[config.mk]
export PLATFORM = asap7
export DESIGN_NAME = tnoc_axi_read_outstanding_limiter_flat
export DESIGN_NICKNAME = d
export VERILOG_FILES = /design/src/rtl/tnoc_axi_read_outstanding_limiter_if.sv /design/src/rtl/tnoc_axi_read_outstanding_limiter.sv /design/src/flat_wrapper.sv
export SDC_FILE = /design/constraint.sdc
export NUM_CORES = 1
export LEC_CHECK = 0
export BUFFER_PORTS_ARGS = -buffer_cell BUFx2_ASAP7_75t_R
export CELL_PAD_IN_SITES_DETAIL_PLACEMENT = 1
export CELL_PAD_IN_SITES_GLOBAL_PLACEMENT = 1
export CORE_UTILIZATION = 43
export CORNER = TC
export CTS_CLUSTER_SIZE = 30
export DETAILED_ROUTE_END_ITERATION = 8
export GPL_ROUTABILITY_DRIVEN = 0
export PLACE_DENSITY_LB_ADDON = 0.25
export SYNTH_ARGS = -nofsm -noshare
export SYNTH_HDL_FRONTEND = slang
export SYNTH_SLANG_ARGS = --single-unit
[constraint.sdc]
# times in ps, capacitances in fF
create_clock -name clk -period 530 [get_ports clk]
set_clock_uncertainty 15 [all_clocks]
set_input_delay 106 -clock clk [delete_from_list [all_inputs] [get_ports clk]]
set_output_delay 106 -clock clk [all_outputs]
set_load 10 [all_outputs]
[src/rtl/tnoc_axi_read_outstanding_limiter_if.sv]
// tnoc_axi_read_outstanding_limiter_if: NoC/AXI configuration package and AXI read channel bundle
// shared by the outstanding-read limiter and its neighbours.
package tnoc_axi_pkg;
    typedef struct packed {
        int addr_width;
        int id_width;
        int data_width;
        int length_width;
    } tnoc_config;

    localparam tnoc_config TNOC_DEFAULT_CONFIG = '{
        addr_width:   32,
        id_width:     4,
        data_width:   32,
        length_width: 8
    };
endpackage

interface tnoc_axi_read_if #(
    parameter tnoc_axi_pkg::tnoc_config CONFIG = tnoc_axi_pkg::TNOC_DEFAULT_CONFIG
);
    localparam int IDW = CONFIG.id_width;
    localparam int AW  = CONFIG.addr_width;
    localparam int DW  = CONFIG.data_width;
    localparam int LW  = CONFIG.length_width;

    logic           arvalid;
    logic           arready;
    logic [IDW-1:0] arid;
    logic [AW-1:0]  araddr;
    logic [LW-1:0]  arlen;
    logic [2:0]     arsize;
    logic [1:0]     arburst;
    logic           rvalid;
    logic           rready;
    logic [IDW-1:0] rid;
    logic [DW-1:0]  rdata;
    logic [1:0]     rresp;
    logic           rlast;

    modport master (
        output arvalid, arid, araddr, arlen, arsize, arburst, rready,
        input  arready, rvalid, rid, rdata, rresp, rlast
    );

    modport slave (
        input  arvalid, arid, araddr, arlen, arsize, arburst, rready,
        output arready, rvalid, rid, rdata, rresp, rlast
    );
endinterface

[src/rtl/tnoc_axi_read_outstanding_limiter.sv]
// tnoc_axi_read_outstanding_limiter: buffers AR in a 2-entry skid FIFO and only issues while fewer than
// MAX_OUTSTANDING reads await their last R beat; R is a zero-latency pass-through.
module tnoc_axi_read_outstanding_limiter #(
    parameter tnoc_axi_pkg::tnoc_config CONFIG          = tnoc_axi_pkg::TNOC_DEFAULT_CONFIG,
    parameter int                       MAX_OUTSTANDING = 8,
    localparam int                      COUNT_WIDTH     = $clog2(MAX_OUTSTANDING + 1)
) (
    input  logic                   clk,
    input  logic                   rst_n,
    input  logic                   i_drain,
    tnoc_axi_read_if.slave         axi_in_if,
    tnoc_axi_read_if.master        axi_out_if,
    output logic [COUNT_WIDTH-1:0] o_outstanding,
    output logic                   o_idle,
    output logic                   o_error
);
    localparam int IDW = CONFIG.id_width;
    localparam int AW  = CONFIG.addr_width;
    localparam int LW  = CONFIG.length_width;
    localparam int EW  = IDW + AW + LW + 3 + 2;
    localparam logic [COUNT_WIDTH-1:0] MAX_CNT = COUNT_WIDTH'(MAX_OUTSTANDING);

    logic [EW-1:0]          entry_q [2];
    logic [EW-1:0]          in_entry;
    logic [1:0]             entries_q, entries_d;
    logic                   wr_ptr_q, rd_ptr_q;
    logic [COUNT_WIDTH-1:0] count_q, count_d;
    logic                   error_q, error_d;
    logic                   push, pop, last_beat;

    assign in_entry  = {axi_in_if.arid, axi_in_if.araddr, axi_in_if.arlen, axi_in_if.arsize, axi_in_if.arburst};
    assign push      = axi_in_if.arvalid && axi_in_if.arready;
    assign pop       = axi_out_if.arvalid && axi_out_if.arready;
    assign last_beat = axi_out_if.rvalid && axi_out_if.rready && axi_out_if.rlast;

    // Upstream ready depends only on registered occupancy, breaking the arready path.
    assign axi_in_if.arready  = (entries_q != 2'd2) && !i_drain;
    assign axi_out_if.arvalid = (entries_q != 2'd0) && (count_q < MAX_CNT);
    assign {axi_out_if.arid, axi_out_if.araddr, axi_out_if.arlen, axi_out_if.arsize, axi_out_if.arburst} = entry_q[rd_ptr_q];

    assign axi_in_if.rvalid  = axi_out_if.rvalid;
    assign axi_in_if.rid     = axi_out_if.rid;
    assign axi_in_if.rdata   = axi_out_if.rdata;
    assign axi_in_if.rresp   = axi_out_if.rresp;
    assign axi_in_if.rlast   = axi_out_if.rlast;
    assign axi_out_if.rready = axi_in_if.rready;

    assign o_outstanding = count_q;
    assign o_idle        = (count_q == '0) && (entries_q == 2'd0);
    assign o_error       = error_q;

    always_comb begin
        entries_d = entries_q;
        count_d   = count_q;
        error_d   = 1'b0;
        if (push && !pop) entries_d = entries_q + 2'd1;
        else if (pop && !push) entries_d = entries_q - 2'd1;
        if (pop && !last_beat) count_d = count_q + COUNT_WIDTH'(1);
        else if (last_beat && !pop) begin
            if (count_q == '0) error_d = 1'b1;
            else count_d = count_q - COUNT_WIDTH'(1);
        end
    end

    always_ff @(posedge clk or negedge rst_n) begin
        if (!rst_n) begin
            entries_q <= 2'd0;
            wr_ptr_q  <= 1'b0;
            rd_ptr_q  <= 1'b0;
            count_q   <= '0;
            error_q   <= 1'b0;
        end else begin
            entries_q <= entries_d;
            wr_ptr_q  <= wr_ptr_q ^ push;
            rd_ptr_q  <= rd_ptr_q ^ pop;
            count_q   <= count_d;
            error_q   <= error_d;
        end
    end

    // Payload storage needs no reset; occupancy alone decides validity.
    always_ff @(posedge clk) begin
        if (push) entry_q[wr_ptr_q] <= in_entry;
    end
endmodule
[src/flat_wrapper.sv]
// flat-port wrapper written by rule: the top's interface ports become plain ports
module tnoc_axi_read_outstanding_limiter_flat 
#(
    parameter tnoc_axi_pkg::tnoc_config CONFIG          = tnoc_axi_pkg::TNOC_DEFAULT_CONFIG,
    parameter int                       MAX_OUTSTANDING = 8,
    localparam int                      COUNT_WIDTH     = $clog2(MAX_OUTSTANDING + 1)
)
  (clk, rst_n, i_drain, o_outstanding, o_idle, o_error, axi_in_if_arvalid, axi_in_if_arid, axi_in_if_araddr, axi_in_if_arlen, axi_in_if_arsize, axi_in_if_arburst, axi_in_if_rready, axi_in_if_arready, axi_in_if_rvalid, axi_in_if_rid, axi_in_if_rdata, axi_in_if_rresp, axi_in_if_rlast, axi_out_if_arvalid, axi_out_if_arid, axi_out_if_araddr, axi_out_if_arlen, axi_out_if_arsize, axi_out_if_arburst, axi_out_if_rready, axi_out_if_arready, axi_out_if_rvalid, axi_out_if_rid, axi_out_if_rdata, axi_out_if_rresp, axi_out_if_rlast);
  tnoc_axi_read_if #(.CONFIG(CONFIG)) axi_in_if_i ();
  tnoc_axi_read_if #(.CONFIG(CONFIG)) axi_out_if_i ();
  input  logic clk;
  input  logic rst_n;
  input  logic i_drain;
  output logic [COUNT_WIDTH-1:0] o_outstanding;
  output logic o_idle;
  output logic o_error;
  input wire logic [$bits(axi_in_if_i.arvalid)-1:0] axi_in_if_arvalid;
  input wire logic [$bits(axi_in_if_i.arid)-1:0] axi_in_if_arid;
  input wire logic [$bits(axi_in_if_i.araddr)-1:0] axi_in_if_araddr;
  input wire logic [$bits(axi_in_if_i.arlen)-1:0] axi_in_if_arlen;
  input wire logic [$bits(axi_in_if_i.arsize)-1:0] axi_in_if_arsize;
  input wire logic [$bits(axi_in_if_i.arburst)-1:0] axi_in_if_arburst;
  input wire logic [$bits(axi_in_if_i.rready)-1:0] axi_in_if_rready;
  output wire logic [$bits(axi_in_if_i.arready)-1:0] axi_in_if_arready;
  output wire logic [$bits(axi_in_if_i.rvalid)-1:0] axi_in_if_rvalid;
  output wire logic [$bits(axi_in_if_i.rid)-1:0] axi_in_if_rid;
  output wire logic [$bits(axi_in_if_i.rdata)-1:0] axi_in_if_rdata;
  output wire logic [$bits(axi_in_if_i.rresp)-1:0] axi_in_if_rresp;
  output wire logic [$bits(axi_in_if_i.rlast)-1:0] axi_in_if_rlast;
  output wire logic [$bits(axi_out_if_i.arvalid)-1:0] axi_out_if_arvalid;
  output wire logic [$bits(axi_out_if_i.arid)-1:0] axi_out_if_arid;
  output wire logic [$bits(axi_out_if_i.araddr)-1:0] axi_out_if_araddr;
  output wire logic [$bits(axi_out_if_i.arlen)-1:0] axi_out_if_arlen;
  output wire logic [$bits(axi_out_if_i.arsize)-1:0] axi_out_if_arsize;
  output wire logic [$bits(axi_out_if_i.arburst)-1:0] axi_out_if_arburst;
  output wire logic [$bits(axi_out_if_i.rready)-1:0] axi_out_if_rready;
  input wire logic [$bits(axi_out_if_i.arready)-1:0] axi_out_if_arready;
  input wire logic [$bits(axi_out_if_i.rvalid)-1:0] axi_out_if_rvalid;
  input wire logic [$bits(axi_out_if_i.rid)-1:0] axi_out_if_rid;
  input wire logic [$bits(axi_out_if_i.rdata)-1:0] axi_out_if_rdata;
  input wire logic [$bits(axi_out_if_i.rresp)-1:0] axi_out_if_rresp;
  input wire logic [$bits(axi_out_if_i.rlast)-1:0] axi_out_if_rlast;
  assign axi_in_if_i.arvalid = axi_in_if_arvalid;
  assign axi_in_if_i.arid = axi_in_if_arid;
  assign axi_in_if_i.araddr = axi_in_if_araddr;
  assign axi_in_if_i.arlen = axi_in_if_arlen;
  assign axi_in_if_i.arsize = axi_in_if_arsize;
  assign axi_in_if_i.arburst = axi_in_if_arburst;
  assign axi_in_if_i.rready = axi_in_if_rready;
  assign axi_in_if_arready = axi_in_if_i.arready;
  assign axi_in_if_rvalid = axi_in_if_i.rvalid;
  assign axi_in_if_rid = axi_in_if_i.rid;
  assign axi_in_if_rdata = axi_in_if_i.rdata;
  assign axi_in_if_rresp = axi_in_if_i.rresp;
  assign axi_in_if_rlast = axi_in_if_i.rlast;
  assign axi_out_if_arvalid = axi_out_if_i.arvalid;
  assign axi_out_if_arid = axi_out_if_i.arid;
  assign axi_out_if_araddr = axi_out_if_i.araddr;
  assign axi_out_if_arlen = axi_out_if_i.arlen;
  assign axi_out_if_arsize = axi_out_if_i.arsize;
  assign axi_out_if_arburst = axi_out_if_i.arburst;
  assign axi_out_if_rready = axi_out_if_i.rready;
  assign axi_out_if_i.arready = axi_out_if_arready;
  assign axi_out_if_i.rvalid = axi_out_if_rvalid;
  assign axi_out_if_i.rid = axi_out_if_rid;
  assign axi_out_if_i.rdata = axi_out_if_rdata;
  assign axi_out_if_i.rresp = axi_out_if_rresp;
  assign axi_out_if_i.rlast = axi_out_if_rlast;
  tnoc_axi_read_outstanding_limiter #(.CONFIG(CONFIG), .MAX_OUTSTANDING(MAX_OUTSTANDING)) u_core (.clk(clk), .rst_n(rst_n), .i_drain(i_drain), .axi_in_if(axi_in_if_i), .axi_out_if(axi_out_if_i), .o_outstanding(o_outstanding), .o_idle(o_idle), .o_error(o_error));
endmodule
==> results of run 1 <==
per-layer routing:
layer	GRT usage, %	vias to the layer above	routed length, µm	part of all wire (%)
M5	3.50	8	82	5.4
M4	2.39	130	107	7.0
M7	0	-	0	0
M3	16.0	260	719	47
M2	18.3	2759	619	40
M1	-	1987	-	-
M6	0.112	0	0	0
worst max path at each step:
stage                                                    from                    end  slack, ps  depth (start not counted)
after floorplan           u_core.o_outstanding[3]$_DFFE_PN0P_     axi_out_if_arvalid        207                          2
after global placement              u_core.rd_ptr_q$_DFF_PN0_  axi_out_if_araddr[12]        160                          4
after detailed placement            u_core.rd_ptr_q$_DFF_PN0_  axi_out_if_araddr[12]        154                          4
after CTS                           u_core.rd_ptr_q$_DFF_PN0_  axi_out_if_araddr[12]         75                          4
after global routing                u_core.rd_ptr_q$_DFF_PN0_  axi_out_if_araddr[12]         64                          4
final                               u_core.rd_ptr_q$_DFF_PN0_  axi_out_if_araddr[24]         73                          4
synth_stat cells, drive strengths merged, types with 2 or more instances:
library cell	number	area, µm²
DFFASRHQN	9	3.41
OR3	50	4.37
NOR2	3	0.262
AOI21	47	5.48
NAND2	53	4.64
OA211	2	0.233
DFFHQN	98	28.6
INV	60	2.64
OA22	2	0.292
OAI21	2	0.233
BUF	84	6.50
AND2	3	0.321
XNOR2	7	1.12
AND4	3	0.306
OA21	103	10.5
AO21	50	4.37
layout make-up:
class | count | area [µm²]
Clock buffer | 14 | 2.51
Clock inverter | 2 | 0.175
Fill cell | 1169 | 86.8
Inverter | 60 | 2.64
Multi-Input combinational cell | 330 | 32.8
Sequential cell | 107 | 32.0
Tap cell | 96 | 2.80
Tie cell | 9 | 0.394
Timing Repair Buffer | 124 | 9.21
worst max-delay path: cells and delay by family, from the launching register on:
kind            cells  cell delay (ps)
compound gates      1               27
buf+inv             2              104
flops               1               66
simple gates        1               36
flip-flops by register name, indices dropped and copies added, names as in the netlist:
register / count
u_core.o_error: 1
u_core.rd_ptr_q: 1
u_core.o_outstanding: 4
u_core.entry_q: 98
u_core.wr_ptr_q: 1
u_core.entries_q: 2
kinds of logic after synthesis:
group	Yosys count
compound gates	208
buf+inv	144
simple gates	115
flops	107
xor+xnor	7
other cells	1
through the flow:
step	hold WS, ps	setup slack [ps]
after floorplan	48.3	207
after global placement	52.5	160
after detailed placement	52.2	154
after CTS	14.9	74.9
after global routing	11.7	63.5
final	17.0	73.1
power groups by stage:
stage	Sequential (W)	Clock [W]	Combinational, W
global placement	0.000550	0	0.000979
finish	0.000539	0.000180	0.000984
CTS	0.000540	0.000182	0.000993
global route	0.000547	0.000188	0.00102
floorplan	0.000540	0	0.000877
detailed placement	0.000552	0	0.000990
==> metrics.md, run 1 <==
| Metric | Value |
|---|---|
| Result of the run | completed |
| Slew at the pin with the worst max-slew slack | 215 ps |
| Unrepaired setup endpoints after global routing | false |
| Part of the total power dissipated in the clock network | 10.5% |
| DRC marker count from the first detailed-route iteration | 102 |
| Antenna violation net count after detailed routing | 0 |
| Area after detailed placement | 79.9 µm² |
| Area of the die | 229 µm² |
| Layout-stage area growth over the synthesis result | 11.5% |
| Element type at the critical path start | flip-flop |
| Clock tree from TritonCTS | done |
| Worst slew margin relative to its limit | 32.9% |
| Highest clock rate | 2190 MHz |
| Worst path required time | 409 ps |
| Number of standard cells in the layout, taps in and fillers out | 742 |
| Hold Crit Class | in2async |
| Initial Util | 43.7% |
| Clock-pin slew of the registers on the worst-case setup and hold paths | 30 ps |
| Share of power burned in combinational logic | 57.8% |
| Remaining DRCs | 0 |
| Final total power | 0.00170 W |
| Number of I/O pins | 193 |
| Cell count after synthesis | 582 |
| Nature of the critical path endpoint | output port |
| Via total after detailed routing | 5144 |
| Critical Path, Cell by Cell | BUFx3, NAND2x1, OA21x2, BUFx2 |
| Xor and xnor area share after synthesis | 1.52% |
| Fraction of final layout cells sized beyond drive strength 1 | 40.2% |
| Total Neg Setup Slack | 0 ps |
| Hold buffers post-CTS | 0 |
| Leakage | 65.0 nW |
| Avg WL per Cell | 2.06 µm |
| CTS Root Cell | BUFx4_ASAP7_75t_R |
| Power share of the sequential group | 31.6% |
| Mapped Avg Cell Area | 0.127 µm² |
| Simple-gate area share of the yosys netlist | 13.8% |
| Number of buffer cells added on primary ports | 116 |
| Most used cells in the layout excluding fill and tap cells | 117 x BUFx2_ASAP7_75t_R, 103 x OA21x2_ASAP7_75t_R, 98 x DFFHQNx1_ASAP7_75t_R, 59 x INVx1_ASAP7_75t_R, 53 x NAND2x1_ASAP7_75t_R |
| Main combinational cell family by area after synthesis | compound AO/OA/AOI/OAI gates |
| Launch instance of the worst register-to-register path | u_core.entries_q[0]$_DFFE_PN0P_ |
| Total of flip-flops plus latches after synthesis | 107 |
| Slowest CP cell | BUFx3_ASAP7_75t_R |
| Fraction of power spent switching nets | 46.6% |
| Total power density per cell area | 20600 nW/µm² |
| Post-synthesis sequential area ratio | 43.2% |
| Pin count of the biggest net entering global routing | 63 |
| Ys flop type | DFFHQNx1_ASAP7_75t_R |
| Time the final worst path needs with I/O delays and setup | 457 ps |
| Clock Sinks | 107 |
| Final worst-path cycle share | 86.2% |
| Cell-internal power | 0.000909 W |
| Final Net Count | 736 |
| H-tree depth reported by CTS | 3 |
| Non-Filler Cell Area, Final | 82.5 µm² |
| Net Switching | 0.000794 W |
| Vert. Die Dim | 15.1 µm |
| Total GRT Usage | 8.23% |
| Gr ovfl total | 0 |
| Summed instance area of the synthesized netlist | 74.0 µm² |
| Worst EP arrival | 336 ps |
| Worst Setup Path Type | reg2out |
| Diode count | 0 |
| Final setup vio count | 0 |
| CP peak stage delay | 66 ps |
| Count of pins over their slew limit | 0 |
| Most common library cell in the layout ignoring fill and taps | BUFx2_ASAP7_75t_R |
| Core Region | 169 µm² |
| Buffer depth of the longest clock path | 2 |
| Post-synth ARST share | 8.41% |
| Setup slack, reg-to-reg | 224 ps |
| Worst supply voltage drop on vdd | 3840 µV |
| Compound-gate portion of the synthesized area | 29.1% |
| Count of max-cap constraint violations | 0 |
| Detailed-router iteration count before antenna repair | 3 |
| Number of library cell types mapped by synthesis | 26 |
| Adder-cell share of the synthesized area | 0% |
| Util after Layout | 48.7% |
| Number of global-route vias before repair | 5077 |
| Horiz. Die Dim | 15.1 µm |
| First-pass GRT wire length | 2420 µm |
| Post-Place Cells | 726 |
| Total CTS buffers | 9 |
| Number of buffers inserted by post-CTS setup repair | 0 |
| Final hold violation count | 0 |
| Row count | 48 |
| Detail Placement HPWL | 1040 µm |
| Vias per Instance | 6.93 |
| Top fanout value on the critical path | 62 |
| Endpoint of the worst-slack reg-to-reg timing path | u_core.entry_q[0][14]$_DFFE_PP_ |
| Wire length after detailed routing | 1530 µm |
| Post-cts gate resize count | 0 |
| Depth of the worst register-to-register path | 5 |
| Clock latency at the later pin of the worst-skew pair | 66 ps |
| Total of warnings raised by yosys | 1 |
Note: power is estimated with default switching activity, not from simulation.
==> run 2, diff against run 1 <==
Settings changed: CELL_PAD_IN_SITES_DETAIL_PLACEMENT 1 to 0.
==> metrics.md, run 2 (synthesis gave the netlist of run 1 again) <==
| Metric | Value |
|---|---|
| Result of the run | completed |
| Number of I/O pins | 193 (unchanged) |
| Highest clock rate | 2150 MHz (-2.0%) |
| Final worst-path cycle share | 87.9% (+1.7 points) |
| Area of the die | 229 µm² (unchanged) |
| Critical Path, Cell by Cell | BUFx3, NAND2x1, OA21x2, BUFx2 |
| Core Region | 169 µm² (unchanged) |
| Row count | 48 (unchanged) |
| Clock tree from TritonCTS | done |
| Detail Placement HPWL | 957 µm (-7.7%) |
| Wire length after detailed routing | 1440 µm (-5.8%) |
| DRC marker count from the first detailed-route iteration | 91 (-11%) |
| Reg with most FFs | u_core.entry_q |
| Unrepaired setup endpoints after global routing | false |
| Placement Setup Slack | 159 ps (+4.09 ps) |
| Pin count of the biggest net entering global routing | 63 (unchanged) |
| Total Neg Setup Slack | 0 ps (unchanged) |
| Vert. Die Dim | 15.1 µm (unchanged) |
| M2 track utilization from global routing | 17.8% (-0.52 points) |
| H-tree depth reported by CTS | 3 (unchanged) |
| Detailed-router iteration count before antenna repair | 3 (unchanged) |
| Worst Setup Path Type | reg2out |
| Horiz. Die Dim | 15.1 µm (unchanged) |
| Diode count | 0 (unchanged) |
| Element type at the critical path start | flip-flop |
| Slew at the pin with the worst max-slew slack | 242 ps (+27.2 ps) |
| Antenna violation net count after detailed routing | 0 (unchanged) |
| Most used cells in the layout excluding fill and tap cells | 116 x BUFx2_ASAP7_75t_R, 103 x OA21x2_ASAP7_75t_R, 98 x DFFHQNx1_ASAP7_75t_R, 59 x INVx1_ASAP7_75t_R, 53 x NAND2x1_ASAP7_75t_R |
| M4 Use GR | 2.63% (+0.24 points) |
| Top fanout value on the critical path | 62 (unchanged) |
| Worst setup margin | 63.9 ps (-9.13 ps) |
| Leakage | 64.4 nW (-0.88%) |
| Time the final worst path needs with I/O delays and setup | 466 ps (+9.13 ps) |
| Worst slew margin relative to its limit | 24.4% (-8.5 points) |
| Worst EP arrival | 345 ps (+9 ps) |
| Total power density per cell area | 20500 nW/µm² (-0.87%) |
| Slowest CP cell | DFFASRHQNx1_ASAP7_75t_R |
| Avg WL per Cell | 1.94 µm (-5.8%) |
| Number of buffer cells added on primary ports | 116 (unchanged) |
| CTS Root Cell | BUFx4_ASAP7_75t_R |
| Total GRT Usage | 7.64% (-0.59 points) |
| Flip-flop count of the largest register after layout | 98 (unchanged) |
| Clock-pin slew of the registers on the worst-case setup and hold paths | 31 ps (about the same) |
| Total CTS buffers | 9 (unchanged) |
| CP peak stage delay | 66 ps (about the same) |
| Final Net Count | 736 (unchanged) |
| Number of buffers inserted by post-CTS setup repair | 0 (unchanged) |
| Final setup vio count | 0 (unchanged) |
| Clock Sinks | 107 (unchanged) |
| M3 global-route usage | 13.6% (-2.3 points) |
| Vias per Instance | 6.85 (-1.2%) |
| Gr ovfl total | 0 (unchanged) |
| Nature of the critical path endpoint | output port |
| Fraction of final layout cells sized beyond drive strength 1 | 40.2% (unchanged) |
| Worst path required time | 409 ps (about the same) |
| Via total after detailed routing | 5084 (-1.2%) |
| Global routing's busiest layer | M2 |
| Number of inserted filler cells in the final layout | 912 (-22%) |
| Number of global-route vias before repair | 4667 (-8.1%) |
| Worst supply voltage drop on vdd | 3750 µV (-2.3%) |
| Buffer depth of the longest clock path | 2 (unchanged) |
| Count of max-cap constraint violations | 0 (unchanged) |
| First-pass GRT wire length | 2250 µm (-7.1%) |
| Clock latency at the later pin of the worst-skew pair | 66 ps (about the same) |
| Hold Crit Class | in2async |
| Initial Util | 43.7% (unchanged) |
| Hold buffers post-CTS | 0 (unchanged) |
| Final hold violation count | 0 (unchanged) |
| Layout-stage area growth over the synthesis result | 11.1% |
| Most common library cell in the layout ignoring fill and taps | BUFx2_ASAP7_75t_R |
| Count of pins over their slew limit | 0 (unchanged) |
| Remaining DRCs | 0 (unchanged) |
| Post-cts gate resize count | 0 (unchanged) |
[run 2: changes by cell type in the layout (fill, tap and decap cells not counted), sizes merged]
cell / before / now
BUF: 138 / 137
INV: 62 / 63
[run 2: routing by layer]
metal / share of wire [%] / wire length (µm)
M2: 41 / 591
M3: 44 / 641
M4: 8.5 / 123
M5: 5.8 / 83
M6: 0 / 0
M7: 0 / 0
[run 2: worst paths after layout]
check	startpoint	to	slack [ps]	depth (start not counted)
min in group clk	axi_in_if_araddr[30]	u_core.entry_q[0][43]$_DFFE_PP_	41	2
worst max register to register	u_core.entries_q[0]$_DFFE_PN0P_	u_core.entry_q[0][14]$_DFFE_PP_	229	5
max in group asynchronous	rst_n	u_core.o_outstanding[3]$_DFFE_PN0P_	465	1
worst min register to register	u_core.o_outstanding[3]$_DFFE_PN0P_	u_core.o_outstanding[3]$_DFFE_PN0P_	51	1
worst min-delay path	rst_n	u_core.o_error$_DFF_PN0_	17	1
worst max-delay path	u_core.rd_ptr_q$_DFF_PN0_	axi_out_if_araddr[20]	64	4
[run 2: where the power goes]
| part | internal, W | leakage (nW) | total [W] | switching [W] |
|---|---|---|---|---|
| Combinational | 0.000353 | 37.2 | 0.000981 | 0.000629 |
| Sequential | 0.000458 | 24.0 | 0.000538 | 0.0000791 |
| Clock | 0.0000823 | 3.23 | 0.000163 | 0.0000806 |
| Total | 0.000893 | 64.4 | 0.00168 | 0.000788 |
[run 2: cell type report]
| type | instances | area (µm²) | area share, % |
|---|---|---|---|
| flip-flops and latches | 107 | 32.0 | 38.9 |
| clock inverters | 3 | 0.248 | 0.301 |
| multi-input cells | 330 | 32.8 | 39.9 |
| repair buffers | 124 | 9.21 | 11.2 |
| inverters | 60 | 2.64 | 3.21 |
| tie cells | 9 | 0.394 | 0.479 |
| clock buffers | 13 | 2.11 | 2.57 |
| well taps | 96 | 2.80 | 3.40 |
[run 2: through the flow]
step                instances  power, W  hold WS, ps  area, µm²  utilization [%]
global route              742   0.00173         12.4       82.2             48.5
floorplan                 590   0.00142         48.3       74.3                -
global placement          726   0.00153         52.5       79.9             47.2
CTS                       742   0.00169         14.9       82.2             48.5
finish                    742   0.00168         16.8       82.2             48.5
detailed placement        726   0.00154         51.8       79.9             47.2
[run 2: critical path: cells and delay by family, from the launching register on]
kind            cells  cell delay, ps
buf+inv             2              95
flops               1              66
compound gates      1              27
simple gates        1              38
==> run 3, diff against run 2 <==
Settings changed: PLACE_DENSITY_LB_ADDON 0.25 to 0.1.
==> metrics.md, run 3 (synthesis gave the netlist of run 1 again) <==
| Metric | Value |
|---|---|
| Slew at the pin with the worst max-slew slack | 208 ps (-33.9 ps) |
| Antenna violation net count after detailed routing | 0 (unchanged) |
| Vert. Die Dim | 15.1 µm (unchanged) |
| Final setup vio count | 0 (unchanged) |
| Total Neg Setup Slack | 0 ps (unchanged) |
| Via total after detailed routing | 5060 (-0.47%) |
| Flip-flop count of the largest register after layout | 98 (unchanged) |
| Buffer depth of the longest clock path | 2 (unchanged) |
| Number of I/O pins | 193 (unchanged) |
| Gr ovfl total | 0 (unchanged) |
| Reg with most FFs | u_core.entry_q |
| Detail Route M3 WL | 657 µm (+2.5%) |
| Clock tree from TritonCTS | done |
| DRC marker count from the first detailed-route iteration | 96 (+5.5%) |
| Final hold violation count | 0 (unchanged) |
| Worst slew margin relative to its limit | 35.0% (+11 points) |
| Avg WL per Cell | 1.98 µm (+2.1%) |
| Pin count of the biggest net entering global routing | 84 (+33%) |
| Core Region | 169 µm² (unchanged) |
| Post-cts gate resize count | 0 (unchanged) |
| Detail Placement HPWL | 959 µm (+0.14%) |
| Hold Crit Class | in2async |
| Final total power | 0.00165 W (-1.7%) |
| Worst EP arrival | 313 ps (-32 ps) |
| Top fanout value on the critical path | 83 (+34%) |
| Remaining DRCs | 0 (unchanged) |
| Detailed-router iteration count before antenna repair | 3 (unchanged) |
| Count of max-cap constraint violations | 0 (unchanged) |
| Most common library cell in the layout ignoring fill and taps | BUFx2_ASAP7_75t_R |
| Element type at the critical path start | flip-flop |
| Initial Util | 43.7% (unchanged) |
| Result of the run | completed |
| Final Net Count | 736 (unchanged) |
| Unrepaired setup endpoints after global routing | false |
| Worst supply voltage drop on vdd | 4670 µV (+24%) |
| Total CTS buffers | 9 (unchanged) |
| H-tree depth reported by CTS | 3 (unchanged) |
| Diode count | 0 (unchanged) |
| Total power density per cell area | 20200 nW/µm² (-1.2%) |
| Vias per Instance | 6.83 (-0.34%) |
| Placement Setup Slack | 180 ps (+21.5 ps) |
| Final worst-path cycle share | 81.8% (-6.1 points) |
| Leakage | 63.7 nW (-1.2%) |
| Worst Setup Path Type | reg2out |
| Routed M4 length | 126 µm (+2.4%) |
| Worst setup margin | 96.2 ps (+32.3 ps) |
| Count of pins over their slew limit | 0 (unchanged) |
| Row count | 48 (unchanged) |
| Area used by sequential logic in the layout | 32.0 µm² (unchanged) |
| Total GRT Usage | 7.88% (+0.23 points) |
| Number of buffers inserted by post-CTS setup repair | 0 (unchanged) |
| Hold buffers post-CTS | 0 (unchanged) |
| Worst path required time | 409 ps (about the same) |
| Nature of the critical path endpoint | output port |
| Area of the die | 229 µm² (unchanged) |
| Number of buffer cells added on primary ports | 116 (unchanged) |
| Horiz. Die Dim | 15.1 µm (unchanged) |
| Clock Sinks | 107 (unchanged) |
| Footprint of the multi-input gates | 32.8 µm² (unchanged) |
| Wire length after detailed routing | 1470 µm (+1.9%) |
| Most used cells in the layout excluding fill and tap cells | 118 x BUFx2_ASAP7_75t_R, 103 x OA21x2_ASAP7_75t_R, 98 x DFFHQNx1_ASAP7_75t_R, 59 x INVx1_ASAP7_75t_R, 53 x NAND2x1_ASAP7_75t_R |
| M2 layer wirelength in the final routing | 599 µm (+1.4%) |
| Number of standard cells in the layout, taps in and fillers out | 741 (-0.13%) |
| Clock latency at the later pin of the worst-skew pair | 65 ps (about the same) |
| Highest clock rate | 2310 MHz (+7.4%) |
| Post-Place Cells | 726 (unchanged) |
| Clock-pin slew of the registers on the worst-case setup and hold paths | 29 ps (-2 ps) |
| Layout-stage area growth over the synthesis result | 10.5% |
| Number of inserted filler cells in the final layout | 925 (+1.4%) |
| Time the final worst path needs with I/O delays and setup | 434 ps (-32.3 ps) |
| CTS Root Cell | BUFx4_ASAP7_75t_R |
| Fraction of final layout cells sized beyond drive strength 1 | 40.2% (-0.093 points) |
| Worst hold slack after final layout | 18.6 ps (+1.78 ps) |
| First-pass GRT wire length | 2320 µm (+2.9%) |
| Number of global-route vias before repair | 4839 (+3.7%) |
run 3: cell types whose count changed in the layout (fill, tap and decap cells not counted), sizes merged:
cell	change
INV	-2
BUF	+1
run 3: area by class of cell:
type / count / area share, %
sequential: 107 / 39.1
clock buffer: 14 / 1.84
tie: 9 / 0.481
tap: 96 / 3.42
timing repair buffer: 124 / 11.7
multi-input combinational: 330 / 40.1
inverter: 60 / 3.23
clock inverter: 1 / 0.0891
run 3: layer usage:
layer	up-vias	global-route usage [%]	part of all wire, %
M7	-	0	0
M1	1986	-	-
M4	117	2.86	8.6
M2	2686	17.6	41
M3	259	14.6	45
M6	0	0.225	0.068
M5	12	3.55	5.8
run 3: where the power goes:
| group | internal (W) | switching [W] |
|---|---|---|
| logic | 0.000359 | 0.000624 |
| clock network | 0.0000500 | 0.0000751 |
| registers | 0.000459 | 0.0000848 |
run 3: metrics by stage:
| step | util [%] | instance area (µm²) |
|---|---|---|
| 4_1_cts | 48.3 | 81.8 |
| 5_1_grt | 48.3 | 81.8 |
| 2_1_floorplan | - | 74.3 |
| 6_report | 48.3 | 81.8 |
| 3_3_place_gp | 47.4 | 80.2 |
| 3_5_place_dp | 47.4 | 80.2 |
run 3: final timing paths:
check                      slack, ps  cells after the start                                 from                                  end
setup / recovery                  96                      4            u_core.rd_ptr_q$_DFF_PN0_                axi_out_if_araddr[28]
hold / removal                    19                      1                                rst_n            u_core.wr_ptr_q$_DFF_PN0_
setup reg to reg                 183                      3            u_core.wr_ptr_q$_DFF_PN0_      u_core.entry_q[0][14]$_DFFE_PP_
hold reg to reg                   52                      1  u_core.o_outstanding[3]$_DFFE_PN0P_  u_core.o_outstanding[3]$_DFFE_PN0P_
max in group asynchronous        464                      1                                rst_n            u_core.rd_ptr_q$_DFF_PN0_
min in group clk                  43                      2                 axi_in_if_araddr[29]      u_core.entry_q[0][42]$_DFFE_PP_
run 3: critical path, cell delays in order, from the launching register on:
cell,delay (ps)
DFFASRHQNx1_ASAP7_75t_R,68
BUFx6f_ASAP7_75t_R,50
NAND2x1_ASAP7_75t_R,31
OA21x2_ASAP7_75t_R,27
BUFx2_ASAP7_75t_R,38
